--- src/rtl/wb_fwd_history_if.sv ---
// Writeback-history bus: WB capture inputs, stall/flush controls and the two
// forwarding lookup ports with their results.
interface wb_fwd_history_if #(
   parameter int DATA_W = 32,
   parameter int ADDR_W = 5
);
   logic              stall_i;
   logic              flush_i;
   logic              wb_regwrite_i;
   logic [ADDR_W-1:0] wb_wesel_i;
   logic [DATA_W-1:0] wb_data_i;
   logic [ADDR_W-1:0] rs_addr_i;
   logic [ADDR_W-1:0] rt_addr_i;
   logic              rs_hit_o;
   logic [DATA_W-1:0] rs_data_o;
   logic              rt_hit_o;
   logic [DATA_W-1:0] rt_data_o;
   logic              newest_regwrite_o;
   logic [ADDR_W-1:0] newest_wesel_o;
   logic [DATA_W-1:0] newest_data_o;
   logic [3:0]        occupancy_o;

   modport master (
      output stall_i, flush_i, wb_regwrite_i, wb_wesel_i, wb_data_i,
             rs_addr_i, rt_addr_i,
      input  rs_hit_o, rs_data_o, rt_hit_o, rt_data_o,
             newest_regwrite_o, newest_wesel_o, newest_data_o, occupancy_o
   );

   modport slave (
      input  stall_i, flush_i, wb_regwrite_i, wb_wesel_i, wb_data_i,
             rs_addr_i, rt_addr_i,
      output rs_hit_o, rs_data_o, rt_hit_o, rt_data_o,
             newest_regwrite_o, newest_wesel_o, newest_data_o, occupancy_o
   );
endinterface

--- src/rtl/wb_fwd_history.sv ---
// Shift history of the last DEPTH WB-stage register writes with two
// combinational newest-wins forwarding lookups (rs, rt).
module wb_fwd_history #(
   parameter int DATA_W    = 32,
   parameter int ADDR_W    = 5,
   parameter int DEPTH     = 3,
   parameter int BYPASS_IN = 0
) (
   input logic              clk,
   input logic              rst,
   wb_fwd_history_if.slave  bus
);
   logic              valid_q [DEPTH];
   logic [ADDR_W-1:0] addr_q  [DEPTH];
   logic [DATA_W-1:0] data_q  [DEPTH];

   logic              live_v;
   logic [3:0]        occ;

   // Register 0 is never a real destination, so it is dropped at capture.
   assign live_v = bus.wb_regwrite_i && (bus.wb_wesel_i != '0);

   always_ff @(posedge clk or posedge rst) begin
      if (rst) begin
         for (int unsigned i = 0; i < DEPTH; i++) begin
            valid_q[i] <= 1'b0;
            addr_q[i]  <= '0;
            data_q[i]  <= '0;
         end
      end else if (bus.flush_i) begin
         for (int unsigned i = 0; i < DEPTH; i++) begin
            valid_q[i] <= 1'b0;
            addr_q[i]  <= '0;
            data_q[i]  <= '0;
         end
      end else if (!bus.stall_i) begin
         for (int unsigned i = 1; i < DEPTH; i++) begin
            valid_q[i] <= valid_q[i-1];
            addr_q[i]  <= addr_q[i-1];
            data_q[i]  <= data_q[i-1];
         end
         valid_q[0] <= live_v;
         addr_q[0]  <= bus.wb_wesel_i;
         data_q[0]  <= bus.wb_data_i;
      end
   end

   // Scan oldest to newest so later (newer) matches overwrite older ones;
   // the live WB input is applied last to take top priority.
   always_comb begin
      int unsigned idx;
      bus.rs_hit_o  = 1'b0;
      bus.rs_data_o = '0;
      bus.rt_hit_o  = 1'b0;
      bus.rt_data_o = '0;
      idx = 0;
      for (int unsigned k = 0; k < DEPTH; k++) begin
         idx = DEPTH - 1 - k;
         if (valid_q[idx] && (addr_q[idx] == bus.rs_addr_i)) begin
            bus.rs_hit_o  = 1'b1;
            bus.rs_data_o = data_q[idx];
         end
         if (valid_q[idx] && (addr_q[idx] == bus.rt_addr_i)) begin
            bus.rt_hit_o  = 1'b1;
            bus.rt_data_o = data_q[idx];
         end
      end
      if ((BYPASS_IN != 0) && live_v) begin
         if (bus.wb_wesel_i == bus.rs_addr_i) begin
            bus.rs_hit_o  = 1'b1;
            bus.rs_data_o = bus.wb_data_i;
         end
         if (bus.wb_wesel_i == bus.rt_addr_i) begin
            bus.rt_hit_o  = 1'b1;
            bus.rt_data_o = bus.wb_data_i;
         end
      end
      if (bus.rs_addr_i == '0) begin
         bus.rs_hit_o  = 1'b0;
         bus.rs_data_o = '0;
      end
      if (bus.rt_addr_i == '0) begin
         bus.rt_hit_o  = 1'b0;
         bus.rt_data_o = '0;
      end
   end

   always_comb begin
      occ = '0;
      for (int unsigned k = 0; k < DEPTH; k++) begin
         if (valid_q[k]) occ = occ + 4'd1;
      end
   end

   assign bus.occupancy_o       = occ;
   assign bus.newest_regwrite_o = valid_q[0];
   assign bus.newest_wesel_o    = addr_q[0];
   assign bus.newest_data_o     = data_q[0];
endmodule

--- src/flat_wrapper.sv ---
// flat-port wrapper written by rule: the top's interface ports become plain ports
module wb_fwd_history_flat 
#(
   parameter int DATA_W    = 32,
   parameter int ADDR_W    = 5,
   parameter int DEPTH     = 3,
   parameter int BYPASS_IN = 0
)
  (clk, rst, bus_stall_i, bus_flush_i, bus_wb_regwrite_i, bus_wb_wesel_i, bus_wb_data_i, bus_rs_addr_i, bus_rt_addr_i, bus_rs_hit_o, bus_rs_data_o, bus_rt_hit_o, bus_rt_data_o, bus_newest_regwrite_o, bus_newest_wesel_o, bus_newest_data_o, bus_occupancy_o);
  wb_fwd_history_if #(.DATA_W(DATA_W), .ADDR_W(ADDR_W)) bus_i ();
  input logic clk;
  input logic rst;
  input wire logic [$bits(bus_i.stall_i)-1:0] bus_stall_i;
  input wire logic [$bits(bus_i.flush_i)-1:0] bus_flush_i;
  input wire logic [$bits(bus_i.wb_regwrite_i)-1:0] bus_wb_regwrite_i;
  input wire logic [$bits(bus_i.wb_wesel_i)-1:0] bus_wb_wesel_i;
  input wire logic [$bits(bus_i.wb_data_i)-1:0] bus_wb_data_i;
  input wire logic [$bits(bus_i.rs_addr_i)-1:0] bus_rs_addr_i;
  input wire logic [$bits(bus_i.rt_addr_i)-1:0] bus_rt_addr_i;
  output wire logic [$bits(bus_i.rs_hit_o)-1:0] bus_rs_hit_o;
  output wire logic [$bits(bus_i.rs_data_o)-1:0] bus_rs_data_o;
  output wire logic [$bits(bus_i.rt_hit_o)-1:0] bus_rt_hit_o;
  output wire logic [$bits(bus_i.rt_data_o)-1:0] bus_rt_data_o;
  output wire logic [$bits(bus_i.newest_regwrite_o)-1:0] bus_newest_regwrite_o;
  output wire logic [$bits(bus_i.newest_wesel_o)-1:0] bus_newest_wesel_o;
  output wire logic [$bits(bus_i.newest_data_o)-1:0] bus_newest_data_o;
  output wire logic [$bits(bus_i.occupancy_o)-1:0] bus_occupancy_o;
  assign bus_i.stall_i = bus_stall_i;
  assign bus_i.flush_i = bus_flush_i;
  assign bus_i.wb_regwrite_i = bus_wb_regwrite_i;
  assign bus_i.wb_wesel_i = bus_wb_wesel_i;
  assign bus_i.wb_data_i = bus_wb_data_i;
  assign bus_i.rs_addr_i = bus_rs_addr_i;
  assign bus_i.rt_addr_i = bus_rt_addr_i;
  assign bus_rs_hit_o = bus_i.rs_hit_o;
  assign bus_rs_data_o = bus_i.rs_data_o;
  assign bus_rt_hit_o = bus_i.rt_hit_o;
  assign bus_rt_data_o = bus_i.rt_data_o;
  assign bus_newest_regwrite_o = bus_i.newest_regwrite_o;
  assign bus_newest_wesel_o = bus_i.newest_wesel_o;
  assign bus_newest_data_o = bus_i.newest_data_o;
  assign bus_occupancy_o = bus_i.occupancy_o;
  wb_fwd_history #(.DATA_W(DATA_W), .ADDR_W(ADDR_W), .DEPTH(DEPTH), .BYPASS_IN(BYPASS_IN)) u_core (.clk(clk), .rst(rst), .bus(bus_i));
endmodule
--- config.mk ---
export PLATFORM = asap7
export DESIGN_NAME = wb_fwd_history_flat
export DESIGN_NICKNAME = d
export VERILOG_FILES = /design/src/rtl/wb_fwd_history_if.sv /design/src/rtl/wb_fwd_history.sv /design/src/flat_wrapper.sv
export SDC_FILE = /design/constraint.sdc
export NUM_CORES = 1
export LEC_CHECK = 0
export ABC_AREA = 0
export BUFFER_PORTS_ARGS = -buffer_cell BUFx2_ASAP7_75t_R
export CORE_UTILIZATION = 50
export CORNER = WC
export DETAILED_ROUTE_END_ITERATION = 12
export HOLD_SLACK_MARGIN = 3.0
export PLACE_DENSITY = 0.76
export RECOVER_POWER = 50
export SYNTH_ARGS = -nofsm -noshare
export SYNTH_HDL_FRONTEND = slang
export SYNTH_SLANG_ARGS = --single-unit
--- constraint.sdc ---
# times in ps, capacitances in fF
create_clock -name clk -period 540 [get_ports clk]
set_clock_uncertainty 15 [all_clocks]
set_input_delay 27 -clock clk [delete_from_list [all_inputs] [get_ports clk]]
set_output_delay 27 -clock clk [all_outputs]
set_load 10 [all_outputs]
--- asap7_excerpts/config.mk ---
# Some lines of asap7/config.mk
# The design's config.mk overrides what is set with ?=.
export DONT_USE_CELLS          = *x1p*_ASAP7* *xp*_ASAP7*
export DONT_USE_CELLS          += SDF* ICG*
export MIN_ROUTING_LAYER       ?= M2
export MIN_CLK_ROUTING_LAYER   ?= M4
export MAX_ROUTING_LAYER       ?= M7
--- asap7_excerpts/tech.lef ---
# Some lines of asap7/lef/asap7_tech_1x_201209.lef
LAYER M1
  TYPE ROUTING ;
  DIRECTION VERTICAL ;
  PITCH 0.036 ;
  WIDTH 0.018 ;
END M1
LAYER M2
  TYPE ROUTING ;
  DIRECTION HORIZONTAL ;
  WIDTH 0.018 ;
  PITCH 0.045 0.036 ;
END M2
LAYER M3
  TYPE ROUTING ;
  DIRECTION VERTICAL ;
  PITCH 0.036 ;
  WIDTH 0.018 ;
END M3
LAYER M4
  TYPE ROUTING ;
  DIRECTION HORIZONTAL ;
  PITCH 0.048 ;
  WIDTH 0.024 ;
END M4
LAYER M5
  TYPE ROUTING ;
  DIRECTION VERTICAL ;
  PITCH 0.048 ;
  WIDTH 0.024 ;
END M5
LAYER M6
  TYPE ROUTING ;
  DIRECTION HORIZONTAL ;
  PITCH 0.064 ;
  WIDTH 0.032 ;
END M6
LAYER M7
  TYPE ROUTING ;
  DIRECTION VERTICAL ;
  PITCH 0.064 ;
  WIDTH 0.032 ;
  TYPE ROUTING ;
  DIRECTION VERTICAL ;
END M7
# Some lines of asap7/lef/asap7sc7p5t_28_R_1x_220121a.lef
SITE asap7sc7p5t
  CLASS CORE ;
  SIZE 0.054 BY 0.270 ;
END asap7sc7p5t
--- asap7_excerpts/setRC.tcl ---
# Some lines of asap7/setRC.tcl
# Resistance in kohm and capacitance in fF, per um of wire. Final timing uses extracted values instead.
set_layer_rc -layer M2 -resistance 4.62311E-02 -capacitance 1.84542E-01
set_layer_rc -layer M3 -resistance 3.63251E-02 -capacitance 1.53955E-01
set_layer_rc -layer M4 -resistance 2.03083E-02 -capacitance 1.89434E-01
set_layer_rc -layer M5 -resistance 1.93005E-02 -capacitance 1.71593E-01
set_layer_rc -layer M6 -resistance 1.18619E-02 -capacitance 1.76146E-01
set_layer_rc -layer M7 -resistance 1.25311E-02 -capacitance 1.47030E-01
set_wire_rc -signal -resistance 3.23151E-02 -capacitance 1.73323E-01
set_wire_rc -clock -resistance 5.13971E-02 -capacitance 1.44549E-01
--- asap7_excerpts/cells.lib ---
/* An excerpt, not the whole library; the values are those that the flow read. Cells: for some kinds
   of gate, the type with the most instances after synthesis (run 1). Some cells of the worst setup
   path after layout (run 1) are included. Delay tables are given for some arcs of that path. Of an
   arc's conditions, only those that set its delay on the path are kept. Further tables are
   examples, with their first few index points only. Units and nominal conditions, the same in each
   file, are given once. Other cells, attributes and tables are omitted. */
/* asap7/lib/NLDM/asap7sc7p5t_AO_RVT_SS_nldm_211120.lib.gz */
library (asap7sc7p5t_AO_RVT_SS_nldm_211120) {
  delay_model : table_lookup;
  capacitive_load_unit (1,ff);
  leakage_power_unit : "1pW";
  time_unit : "1ps";
  voltage_unit : "1V";
  input_threshold_pct_fall : 50;
  input_threshold_pct_rise : 50;
  nom_temperature : 100;
  nom_voltage : 0.63;
  output_threshold_pct_fall : 50;
  output_threshold_pct_rise : 50;
  slew_lower_threshold_pct_fall : 10;
  slew_lower_threshold_pct_rise : 10;
  slew_upper_threshold_pct_fall : 90;
  slew_upper_threshold_pct_rise : 90;
  operating_conditions (PVT_0P63V_100C) {
    process : 1;
    temperature : 100;
    voltage : 0.63;
  }
  cell (AO21x1_ASAP7_75t_R) {
    area : 0.08748;
    leakage_power () {
      value : 1595.57;
    }
    pin (Y) {
      direction : output;
      function : "(A1 * A2) + (B)";
    }
    pin (A1) {
      direction : input;
      capacitance : 0.514506;
    }
    pin (A2) {
      direction : input;
      capacitance : 0.528252;
    }
    pin (B) {
      direction : input;
      capacitance : 0.529141;
    }
  }
}
/* asap7/lib/NLDM/asap7sc7p5t_INVBUF_RVT_SS_nldm_220122.lib.gz */
library (asap7sc7p5t_INVBUF_RVT_SS_nldm_211120) {
  power_lut_template (power_template_7x7_x1) {
    variable_1 : input_transition_time;
    variable_2 : total_output_net_capacitance;
  }
  cell (BUFx2_ASAP7_75t_R) {
    area : 0.0729;
    leakage_power () {
      value : 1885.9;
    }
    pin (Y) {
      direction : output;
      function : "A";
      internal_power () {
        related_pin : "A";
        rise_power (power_template_7x7_x1) {
          index_1 ("5, 10");
          index_2 ("1.44, 2.88, 5.76");
          values ( \
            "0.136934, 0.143171, 0.148052", \
            "0.135041, 0.141069, 0.146002" \
          );
        }
      }
    }
    pin (A) {
      direction : input;
      capacitance : 0.5065;
    }
  }
  cell (INVx1_ASAP7_75t_R) {
    area : 0.04374;
    leakage_power () {
      value : 707.158;
    }
    pin (Y) {
      direction : output;
      function : "!A";
    }
    pin (A) {
      direction : input;
      capacitance : 0.578766;
    }
  }
}
/* asap7/lib/NLDM/asap7sc7p5t_OA_RVT_SS_nldm_211120.lib.gz */
library (asap7sc7p5t_OA_RVT_SS_nldm_211120) {
  lu_table_template (delay_template_7x7_x1) {
    variable_1 : input_net_transition;
    variable_2 : total_output_net_capacitance;
  }
  cell (OA22x2_ASAP7_75t_R) {
    area : 0.1458;
    pin (Y) {
      direction : output;
      function : "(A1 * B1) + (A1 * B2) + (A2 * B1) + (A2 * B2)";
      timing () {
        related_pin : "A1";
        timing_sense : positive_unate;
        timing_type : combinational;
        when : "(!A2 * B1 * !B2)";
        cell_fall (delay_template_7x7_x1) {
          index_1 ("5, 10, 20, 40, 80, 160, 320");
          index_2 ("1.44, 2.88, 5.76, 11.52, 23.04, 46.08, 92.16");
          values ( \
            "37.9093, 43.4743, 52.4489, 67.848, 96.4068, 152.37, 263.871", \
            "39.1531, 44.7173, 53.6831, 69.1095, 97.6507, 153.613, 265.112", \
            "41.4345, 46.9911, 55.9692, 71.3774, 99.9409, 155.909, 267.409", \
            "46.2175, 51.7874, 60.769, 76.1726, 104.762, 160.739, 272.244", \
            "54.1342, 59.9154, 69.127, 84.7071, 113.291, 169.318, 280.739", \
            "65.7052, 71.8954, 81.4515, 97.5497, 126.611, 182.721, 293.934", \
            "81.206, 87.9815, 98.3607, 115.122, 144.715, 200.818, 312.404" \
          );
        }
      }
    }
    pin (A1) {
      direction : input;
      capacitance : 0.505509;
    }
    pin (A2) {
      direction : input;
      capacitance : 0.543659;
    }
    pin (B1) {
      direction : input;
      capacitance : 0.46075;
    }
    pin (B2) {
      direction : input;
      capacitance : 0.51334;
    }
  }
}
/* asap7/lib/NLDM/asap7sc7p5t_SEQ_RVT_SS_nldm_220123.lib */
library (asap7sc7p5t_SEQ_RVT_SS_nldm_220123) {
  lu_table_template (delay_template_7x7) {
    variable_1 : input_net_transition;
    variable_2 : total_output_net_capacitance;
  }
  power_lut_template (passive_power_template_7x1) {
    variable_1 : input_transition_time;
  }
  cell (DFFASRHQNx1_ASAP7_75t_R) {
    area : 0.37908;
    leakage_power () {
      value : 4004.39;
    }
    pin (QN) {
      direction : output;
      function : "IQN";
      timing () {
        related_pin : "CLK";
        timing_sense : non_unate;
        timing_type : rising_edge;
        cell_fall (delay_template_7x7) {
          index_1 ("5, 10, 20, 40, 80, 160, 320");
          index_2 ("0.72, 1.44, 2.88, 5.76, 11.52, 23.04, 46.08");
          values ( \
            "80.3453, 89.6984, 103.894, 124.444, 157.11, 215.258, 327.35", \
            "82.1774, 91.5516, 105.75, 126.286, 158.988, 217.08, 329.112", \
            "85.879, 95.2297, 109.433, 129.978, 162.66, 220.817, 332.963", \
            "92.7843, 102.134, 116.347, 136.878, 169.595, 227.733, 339.94", \
            "103.8, 113.186, 127.4, 147.952, 180.674, 238.76, 350.848", \
            "119.48, 128.851, 143.06, 163.615, 196.357, 254.443, 366.515", \
            "141.763, 151.05, 165.217, 185.76, 218.484, 276.574, 388.898" \
          );
        }
      }
    }
    pin (CLK) {
      direction : input;
      capacitance : 0.433982;
      internal_power () {
        when : "(!D * !RESETN * !SETN * !QN)";
        rise_power (passive_power_template_7x1) {
          index_1 ("5, 10, 20");
          values ( \
            "0.212268, 0.210696, 0.208206" \
          );
        }
      }
    }
    pin (D) {
      direction : input;
      capacitance : 0.527811;
    }
    pin (RESETN) {
      direction : input;
      capacitance : 0.704025;
    }
    pin (SETN) {
      direction : input;
      capacitance : 1.02641;
    }
    ff (IQN,IQNN) {
      clear : "!SETN";
      clocked_on : "CLK";
      next_state : "!D";
      preset : "!RESETN";
    }
  }
}
The excerpt's cells in the synthesized netlist (run 1)

Cells by type:

| library cell                  | count | total area (µm²) |
|---|---|---|
| BUFx2                         | 194   | 14.143 |
| DFFASRHQNx1                   | 114   | 43.215 |
| AO21x1                        | 108   | 9.448 |
| INVx1                         | 84    | 3.674 |
| OA22x2                        | 2     | 0.292 |
| types not in the excerpt (23) | 539   | 54.544 |
| total                         | 1041  | 125.315 |

Worst setup path after layout (run 1), arc by arc

With extracted wires. A load is pins plus wire; the timer also models wire resistance, so a delay can differ from the table's value at that load.

Kind: reg-to-output
Clock arrival at the launching flip-flop: 122.1 ps

Arcs:

| library cell | timing arc | edges      | wire delay to the input (ps) | slew at the input (ps) | output load (fF) | arc delay (ps) | arrival at the output (ps) |
|---|---|---|---|---|---|---|---|
| DFFASRHQNx1  | CLK->QN    | rise->fall | 0.0                          | 20.3                   | 3.68             | 115.1          | 237.2 |
| XNOR2x1      | A->Y       | fall->fall | 0.2                          | 69.1                   | 0.85             | 44.3           | 281.7 |
| OR4x1        | D->Y       | fall->fall | 0.1                          | 24.2                   | 3.00             | 77.4           | 359.2 |
| OA22x2       | A1->Y      | fall->fall | 0.2                          | 46.2                   | 5.70             | 61.4           | 420.8 |
| BUFx3        | A->Y       | fall->fall | 1.0                          | 40.9                   | 2.08             | 38.7           | 460.4 |
| NOR2x2       | A->Y       | fall->rise | 0.3                          | 15.3                   | 8.12             | 38.0           | 498.7 |
| AO32x1       | B2->Y      | rise->rise | 0.7                          | 89.7                   | 1.83             | 60.2           | 559.6 |
| BUFx6f       | A->Y       | rise->rise | 0.3                          | 38.3                   | 10.24            | 40.6           | 600.4 |

Arrival time: 601.5 ps
Data required time: 498.0 ps
Setup slack: -103.5 ps

==> out/results.tsv, run 1 <==
metric	value	unit
io_buffers	157	
cts_max_path_buffers	2	
clkSlewWorstSetupHoldPaths	22	ps
setup_tns	-6488	ps
fill_cells	1271	
violations	max-slew violations, negative setup slack	
top_layer_used	M5	
finalMaxSlewViolations	194	
cts.sink_count	114	
grt_usage	12.0	%
finalHoldWorstSlack	19.9	ps
crit_path_start_kind	flip-flop	
clk_latency	124	ps
syn-mean-instance-area	0.120	um^2
route.m4.wl	439	um
yosysUniqueCellTypes	28	
std_cell_rows	58	
cp_data_arrival_time	601	ps
core-area	247	um^2
worstReg2RegEnd	u_core.bus.newest_wesel_o[1]$_DFFE_PP0P_	
routed_via_density	7.34	
cts_root_buffer	BUFx4	
wl_m2	1120	um
critPathMaxStageDelay	115	ps
min_delay_worst_endpoint	u_core.addr_q[0]$_DFFE_PP0P_	
fin_ws	-103	ps
clock.fmax	1550	MHz
htree_levels	4	
p_leak	2080	nW
cts_tree	built	
hold_violations	0	
syn_to_final_growth	21.7	%
fin_nets	1324	
grt_pass1_vias	9276	
netlist.area_leader.share	34.5	%
power_density	3480	mW/mm^2
die_h	17.8	um
grt_remaining_overflow	0	
first_pass_iters	4	
post-dp-hpwl	1920	um
grt_max_degree	66	
cp.required	498	ps
post-route-drc-count	0	
drv_cap	0	
initial_core_util	50.7	%
io_pins	160	
power	0.530	mW
place_congestion	0.549	
max-vdd-ir-drop	1670	uV
layout_commonest_cell	BUFx2	
max-slew-margin-rel	-30.4	%
yosysSeqAreaShare	34.5	%
tightest_slew	417	ps
ys_ff_latch	114	
grt_pass1_wl	4890	um
syn_area	125	um^2
crit_type	flip-flop to output pin	
drive_above_1_share	49.6	%
seq_area	43.2	um^2
rsz0062_at_grt	true	
outcome	finished, violations left	
end_kind	output pin	
num_vias	10300	
r2r_setup_slack	173	ps
r2r_cells	7	
hold_path.class	input port to flip-flop	
antenna_cells	0	
holdPathStages	4	
min_period	643	ps
multiInputGateArea	58.9	um^2
setup-violations-final	72	
wl	3270	um
drtIter0Drc	231	
dr_wl_m3	1620	um
path_cells	XNOR2x1, OR4x1, OA22x2, BUFx3, NOR2x2, AO32x1, BUFx6f	
synthTopCellsByArea	DFFASRHQNx1 (34%), BUFx2 (11%), AO21x1 (7.5%)	
critPathMaxFanout	8	
cts_buffers	17	
syn_inst	1041	
slowest_stage	DFFASRHQNx1	
die_w	17.8	um
min_period_over_period	119	%
min_from	bus_flush_i	
yosys_warnings	1	
avgRoutedWirePerCell	2.34	um
synth_area_leader_cell	DFFASRHQNx1	
die-area	318	um^2
r2r-start	u_core.bus.newest_wesel_o[1]$_DFFE_PP0P_	
ant_nets	0	
final_cell_mix	BUFx2 (254), DFFASRHQNx1 (114), TIEHIx1 (114), AO21x1 (107), INVx1 (81)	
-- how the worst max path moves through the flow --
stage | slack [ps] | from | depth (start not counted) | endpoint
6_report | -103 | u_core.bus.newest_wesel_o[4]$_DFFE_PP0P_ | 7 | bus_rt_data_o[2]
5_1_grt | -121 | u_core.bus.newest_wesel_o[2]$_DFFE_PP0P_ | 7 | bus_rt_data_o[18]
4_1_cts | -99 | u_core.bus.newest_wesel_o[1]$_DFFE_PP0P_ | 7 | bus_rs_data_o[20]
3_5_place_dp | 5 | u_core.bus.newest_wesel_o[2]$_DFFE_PP0P_ | 6 | bus_rt_data_o[30]
3_3_place_gp | 5 | u_core.bus.newest_wesel_o[2]$_DFFE_PP0P_ | 6 | bus_rt_data_o[30]
2_1_floorplan | 49 | u_core.bus.newest_wesel_o[0]$_DFFE_PP0P_ | 7 | bus_rs_data_o[0]
-- report_power, final --
part | internal, mW | total [mW] | switching (mW) | leakage, nW
Sequential | 0.143 | 0.153 | 0.00958 | 232
Combinational | 0.0656 | 0.142 | 0.0744 | 1740
Clock | 0.152 | 0.236 | 0.0839 | 108
Total | 0.360 | 0.530 | 0.168 | 2080
-- cells in the mapped netlist, drive strengths merged --
cell / n
DFFASRHQN: 114
NOR2: 71
BUF: 259
OR4: 6
OA21: 65
AO22: 1
AO32: 64
MAJ: 1
OA22: 2
XOR2: 5
INV: 86
OA211: 77
AND4: 1
OR5: 2
AND3: 1
NAND2: 77
TIEHI: 1
AO21: 108
OA222: 1
AOI21: 2
TIELO: 1
XNOR2: 20
AND2: 76
-- per-layer routing --
metal / GRT usage (%) / vias up
M7: 0 / -
M6: 0 / 0
M5: 2.87 / 0
M4: 3.82 / 129
M3: 24.6 / 943
M2: 27.3 / 5522
M1: - / 3679
-- per-stage QoR --
step | setup WS [ps] | utilization [%] | std cells | instance area [um^2]
floorplan | 49.0 | - | 1155 | 130
global placement | 4.51 | 52.2 | 1204 | 129
detailed placement | 5.27 | 52.2 | 1204 | 129
CTS | -98.7 | 60.9 | 1382 | 150
global route | -121 | 61.8 | 1400 | 152
finish | -103 | 61.8 | 1400 | 152
-- repair_timing --
| action | in CTS | in global routing |
|---|---|---|
| pin swaps | 3 | 5 |
| gates cloned | 3 | 4 |
| setup endpoints to repair | 66 | 66 |
| endpoints found under the hold margin | 133 | 0 |
| setup buffers | 6 | 14 |
| hold buffers | 138 | 0 |
-- state kept, by name (all words and copies together) (netlist names) --
| name | cells |
|---|---|
| u_core.data_q | 64 |
| u_core.bus.newest_data_o | 32 |
| u_core.addr_q | 10 |
| u_core.bus.newest_wesel_o | 5 |
| u_core.valid_q | 2 |
| u_core.bus.newest_regwrite_o | 1 |
-- cell families after synthesis --
group                      Yosys count  synth area share [%]
and+or+nand+nor                    234                  16.6
AOI/OAI and AO/OA                  320                  26.6
other                                2                0.0698
xor gates and xnor gates            25                  3.29
buffers and inverters              345                  18.9
adders and majority gates            1                 0.105
DFF                                114                  34.5
-- worst max-delay path, delay by kind of cell, from the launching register on --
family | cells | cell delay (ps)
XOR/XNOR | 1 | 44
AO/OA/AOI/OAI | 2 | 122
flip-flops | 1 | 115
buffers and inverters | 2 | 79
AND/OR/NAND/NOR | 2 | 115
-- cell type report --
type                            instances  area share [%]
Multi-Input combinational cell        583            38.7
Sequential cell                       114            28.3
Timing Repair Buffer                  354            21.4
Tie cell                              116            3.33
Clock buffer                           26            3.27
Inverter                               86            2.53
Tap cell                              116            2.22
Clock inverter                          5           0.277
Power figures use the tool's default switching activity.
==> run 2: changes to the inputs <==
- PLACE_DENSITY: 0.76 -> 0.73
- clock period: 540 -> 750 ps (I/O delays scaled with it)
==> out/results.tsv, run 2 (synthesized netlist as in run 1, its figures left out) <==
metric	value	unit
outcome	finished, violations left	
violations	max-slew violations	
dp.cells	1189	
post-route-drc-count	0	
antenna_cells	0	
instances_no_fill	1313	
grt_pass1_wl	4540	um
min_delay_worst_endpoint	u_core.bus.newest_data_o[10]$_DFFE_PP0P_	
layout_commonest_cell	BUFx2	
seq_area	43.2	um^2
largest_reg_flops	64	
drv_cap	0	
wl	2990	um
num_vias	9764	
critPathMaxFanout	33	
critPathMaxStageDelay	115	ps
rsz0062_at_grt	false	
final_util	56.4	%
path_cells	XNOR2x1, OR4x1, BUFx4, NOR2x1, BUFx3, AO21x1, AO32x1, BUFx2	
postCtsSetupBuffers	0	
fin_nets	1237	
p_leak	1590	nW
worstReg2RegEnd	u_core.bus.newest_wesel_o[4]$_DFFE_PP0P_	
multiInputGateArea	58.5	um^2
slowest_stage	DFFASRHQNx1	
grt_usage	11.1	%
io_pins	160	
final_cell_mix	BUFx2 (261), DFFASRHQNx1 (114), TIEHIx1 (114), AO21x1 (107), INVx1 (83)	
io_buffers	157	
fin_ws	25.4	ps
power_density	2680	mW/mm^2
drtIter0Drc	230	
cp_data_arrival_time	672	ps
crit_path_start_kind	flip-flop	
avgRoutedWirePerCell	2.28	um
tightest_slew	681	ps
max-vdd-ir-drop	1140	uV
ant_nets	0	
crit_type	flip-flop to output pin	
min_period_over_period	96.6	%
cts_tree	built	
r2r_cells	4	
place_ws	144	ps
cts_buffers	17	
setup-violations-final	0	
clk_latency	123	ps
end_kind	output pin	
post-dp-hpwl	1910	um
grt_remaining_overflow	0	
place_congestion	0.573	
r2r_setup_slack	461	ps
initial_core_util	50.7	%
grt_max_degree	84	
die-area	318	um^2
std_cell_rows	58	
hold_path.class	input port to flip-flop	
htree_levels	4	
min_from	bus_wb_data_i[10]	
die_h	17.8	um
cts_root_buffer	BUFx4	
r2r-start	u_core.bus.newest_wesel_o[4]$_DFFE_PP0P_	
grt_pass1_vias	8606	
clkSlewWorstSetupHoldPaths	22	ps
drive_above_1_share	45.6	%
cp.required	698	ps
max-slew-margin-rel	-113	%
setup_tns	0	ps
core-area	247	um^2
die_w	17.8	um
power	0.373	mW
min_period	725	ps
routed_via_density	7.44	
cts.sink_count	114	
fill_cells	1345	
first_pass_iters	4	
hold_violations	0	
holdPathStages	5	
finalMaxSlewViolations	175	
cts_max_path_buffers	2	
top_register	u_core.data_q	
syn_to_final_growth	11.2	%
clock.fmax	1380	MHz
run 2: changes by cell type in the layout (fill, tap and decap cells not counted), sizes merged:
cell	previous run	this run
BUF	380	295
NOR2	74	72
run 2: repair_timing:
action / in CTS / in global routing
endpoints found under the hold margin: 92 / 12
hold buffers: 82 / 10
gates resized for setup: 0 / 4
setup endpoints to repair: 0 / 47
run 2: critical path, delay by kind of cell, from the launching register on:
kind / cells / cell delay (ps)
flip-flops: 1 / 115
XOR/XNOR: 1 / 44
AND/OR/NAND/NOR: 2 / 96
AO/OA/AOI/OAI: 2 / 81
buffers and inverters: 3 / 198
run 2: metrics by stage:
stage	instance area (um^2)	hold slack (ps)
global placement	127	78.7
CTS	139	3.30
floorplan	130	57.9
finish	139	8.57
global route	139	3.15
detailed placement	127	79.2
run 2: worst max-delay path by stage:
stage / from / endpoint / slack (ps)
after global routing: u_core.bus.newest_wesel_o[0]$_DFFE_PP0P_ / bus_rs_data_o[29] / 3
after CTS: u_core.bus.newest_wesel_o[0]$_DFFE_PP0P_ / bus_rs_data_o[14] / 10
after floorplan: rst / u_core.addr_q[0]$_DFFE_PP0P_ / 159
after global placement: u_core.addr_q[6]$_DFFE_PP0P_ / bus_rt_data_o[1] / 151
final: u_core.bus.newest_wesel_o[2]$_DFFE_PP0P_ / bus_rs_data_o[14] / 25
after detailed placement: u_core.bus.newest_wesel_o[0]$_DFFE_PP0P_ / bus_rs_data_o[14] / 144
run 2: layout make-up:
| class | instances | share of cell area (%) |
|---|---|---|
| Multi-Input combinational cell | 581 | 42.0 |
| Sequential cell | 114 | 31.0 |
| Timing Repair Buffer | 269 | 14.3 |
| Tie cell | 116 | 3.64 |
| Clock buffer | 26 | 3.60 |
| Inverter | 86 | 2.73 |
| Tap cell | 116 | 2.43 |
| Clock inverter | 5 | 0.293 |
run 2: metal layers:
metal	wire, um	GRT usage (%)
M7	0	0
M5	92	2.98
M2	1080	26.1
M4	380	3.60
M3	1440	21.6
M6	0	0
run 2: power breakdown:
group	internal, mW	switching, mW
Sequential	0.103	0.00743
Combinational	0.0408	0.0504
Clock	0.110	0.0603
Total	0.253	0.118
==> run 3: changes to the inputs <==
- CORE_UTILIZATION: 50 -> 35
- PLACE_DENSITY: 0.73 -> 0.54
==> out/results.tsv, run 3 (synthesized netlist as in run 1, its figures left out) <==
metric	value	unit
outcome	finished, violations left	
violations	max-slew violations	
cts_max_path_buffers	2	
drtIter0Drc	256	
grt_pass1_vias	8751	
use_m3	17.8	%
finalHoldWorstSlack	8.80	ps
ant_nets	0	
crit_path_start_kind	flip-flop	
post-route-drc-count	0	
avgRoutedWirePerCell	2.44	um
wl	3290	um
initial_core_util	35.7	%
die-area	438	um^2
core-area	351	um^2
post-dp-hpwl	2110	um
min_period	725	ps
cts.sink_count	114	
cp.required	698	ps
layout_commonest_cell	BUFx2	
num_vias	9780	
hold_violations	0	
p_leak	1600	nW
min_period_over_period	96.6	%
grt_usage	9.00	%
cts_root_buffer	BUFx4	
cts_buffers	17	
top_register	u_core.data_q	
critPathMaxFanout	12	
cp_data_arrival_time	672	ps
max-slew-margin-rel	-118	%
cts_tree	built	
final_util	40.1	%
crit_type	flip-flop to output pin	
std_cell_rows	69	
max-vdd-ir-drop	1070	uV
cp-startpoint	u_core.bus.newest_wesel_o[1]$_DFFE_PP0P_	
min_from	bus_wb_data_i[18]	
gr-usage-m2	21.9	%
syn_to_final_growth	12.4	%
end_kind	output pin	
die_h	20.9	um
largest_reg_flops	64	
place_congestion	0.550	
grt_max_degree	74	
setup-violations-final	0	
grt_pass1_wl	4910	um
grt_remaining_overflow	0	
fin_nets	1251	
die_w	20.9	um
clkSlewWorstSetupHoldPaths	21	ps
clk_latency	122	ps
antenna_cells	0	
power	0.371	mW
setup_tns	0	ps
routed_via_density	7.25	
grt_use_m4	2.48	%
first_pass_iters	3	
htree_levels	4	
io_pins	160	
io_buffers	157	
clock.fmax	1380	MHz
tightest_slew	696	ps
power_density	2640	mW/mm^2
r2r-start	u_core.bus.newest_wesel_o[4]$_DFFE_PP0P_	
grt.busiest_layer	M2	
drive_above_1_share	46.4	%
rsz0062_at_grt	false	
drv_cap	0	
finalMaxSlewViolations	255	
final_cell_mix	BUFx2 (276), DFFASRHQNx1 (114), TIEHIx1 (114), AO21x1 (107), INVx1 (82)	
hold_path.class	input port to flip-flop	
[run 3: cell count changes in the layout (fill, tap and decap cells not counted), moves of 2 or more]
cell    previous run  this run
BUFx2            261       276
BUFx5              0         3
BUFx10            22        20
BUFx3              5         3
INVx3              2         4
[run 3: routing by layer]
| layer | share of wire [%] | vias to the layer above | routed length, um |
|---|---|---|---|
| M3 | 48 | 613 | 1580 |
| M6 | 0 | 0 | 0 |
| M2 | 41 | 5545 | 1360 |
| M4 | 8.5 | 91 | 281 |
| M1 | - | 3531 | - |
| M7 | 0 | - | 0 |
| M5 | 2.2 | 0 | 71 |
[run 3: path summary, 6_finish.rpt]
kind | cells past startpoint | slack, ps | end
worst min-delay path | 5 | 9 | u_core.bus.newest_data_o[18]$_DFFE_PP0P_
max in group asynchronous | 6 | 121 | u_core.data_q[48]$_DFFE_PP0P_
min in group asynchronous | 5 | 176 | u_core.data_q[5]$_DFFE_PP0P_
worst min register to register | 2 | 112 | u_core.data_q[41]$_DFFE_PP0P_
worst max register to register | 5 | 443 | u_core.bus.newest_wesel_o[4]$_DFFE_PP0P_
worst max-delay path | 8 | 25 | bus_rt_data_o[0]
[run 3: worst max-delay path, cell delays in order, from the launching register on]
cell and delay, ps:
DFFASRHQNx1 115, XNOR2x1 45, OR4x2 84, BUFx3 52, NOR2x1 31, BUFx2 68, AO21x1 48, AO32x1 41
BUFx2 60
[run 3: timing repair]
action | CTS | global route
gates cloned | 2 | 0
resized for setup | 2 | 4
hold endpoints to repair | 98 | 7
setup buffers | 2 | 0
setup endpoints to repair | 32 | 32
pin swaps | 2 | 0
hold buffers | 94 | 7
[run 3: power breakdown]
part | leakage (nW) | total, mW | switching, mW | internal [mW]
Clock | 105 | 0.166 | 0.0608 | 0.105
Sequential | 232 | 0.111 | 0.00745 | 0.103
Combinational | 1260 | 0.0950 | 0.0513 | 0.0424
[run 3: cell type report]
class                      count  area [um^2]
tap                          138         4.02
sequential                   114         43.2
fill                        1850          210
tie                          116         5.07
clock buffer                  25         4.78
multi-input combinational    582         58.7
inverter                      86         3.83
clock inverter                 6        0.481
timing repair buffer         282         20.8
[run 3: metrics by stage]
stage	area (um^2)	setup WS, ps	cells
global route	141	5.48	1349
CTS	141	2.21	1342
floorplan	130	159	1155
detailed placement	128	69.2	1213
finish	141	25.3	1349
global placement	128	74.9	1213
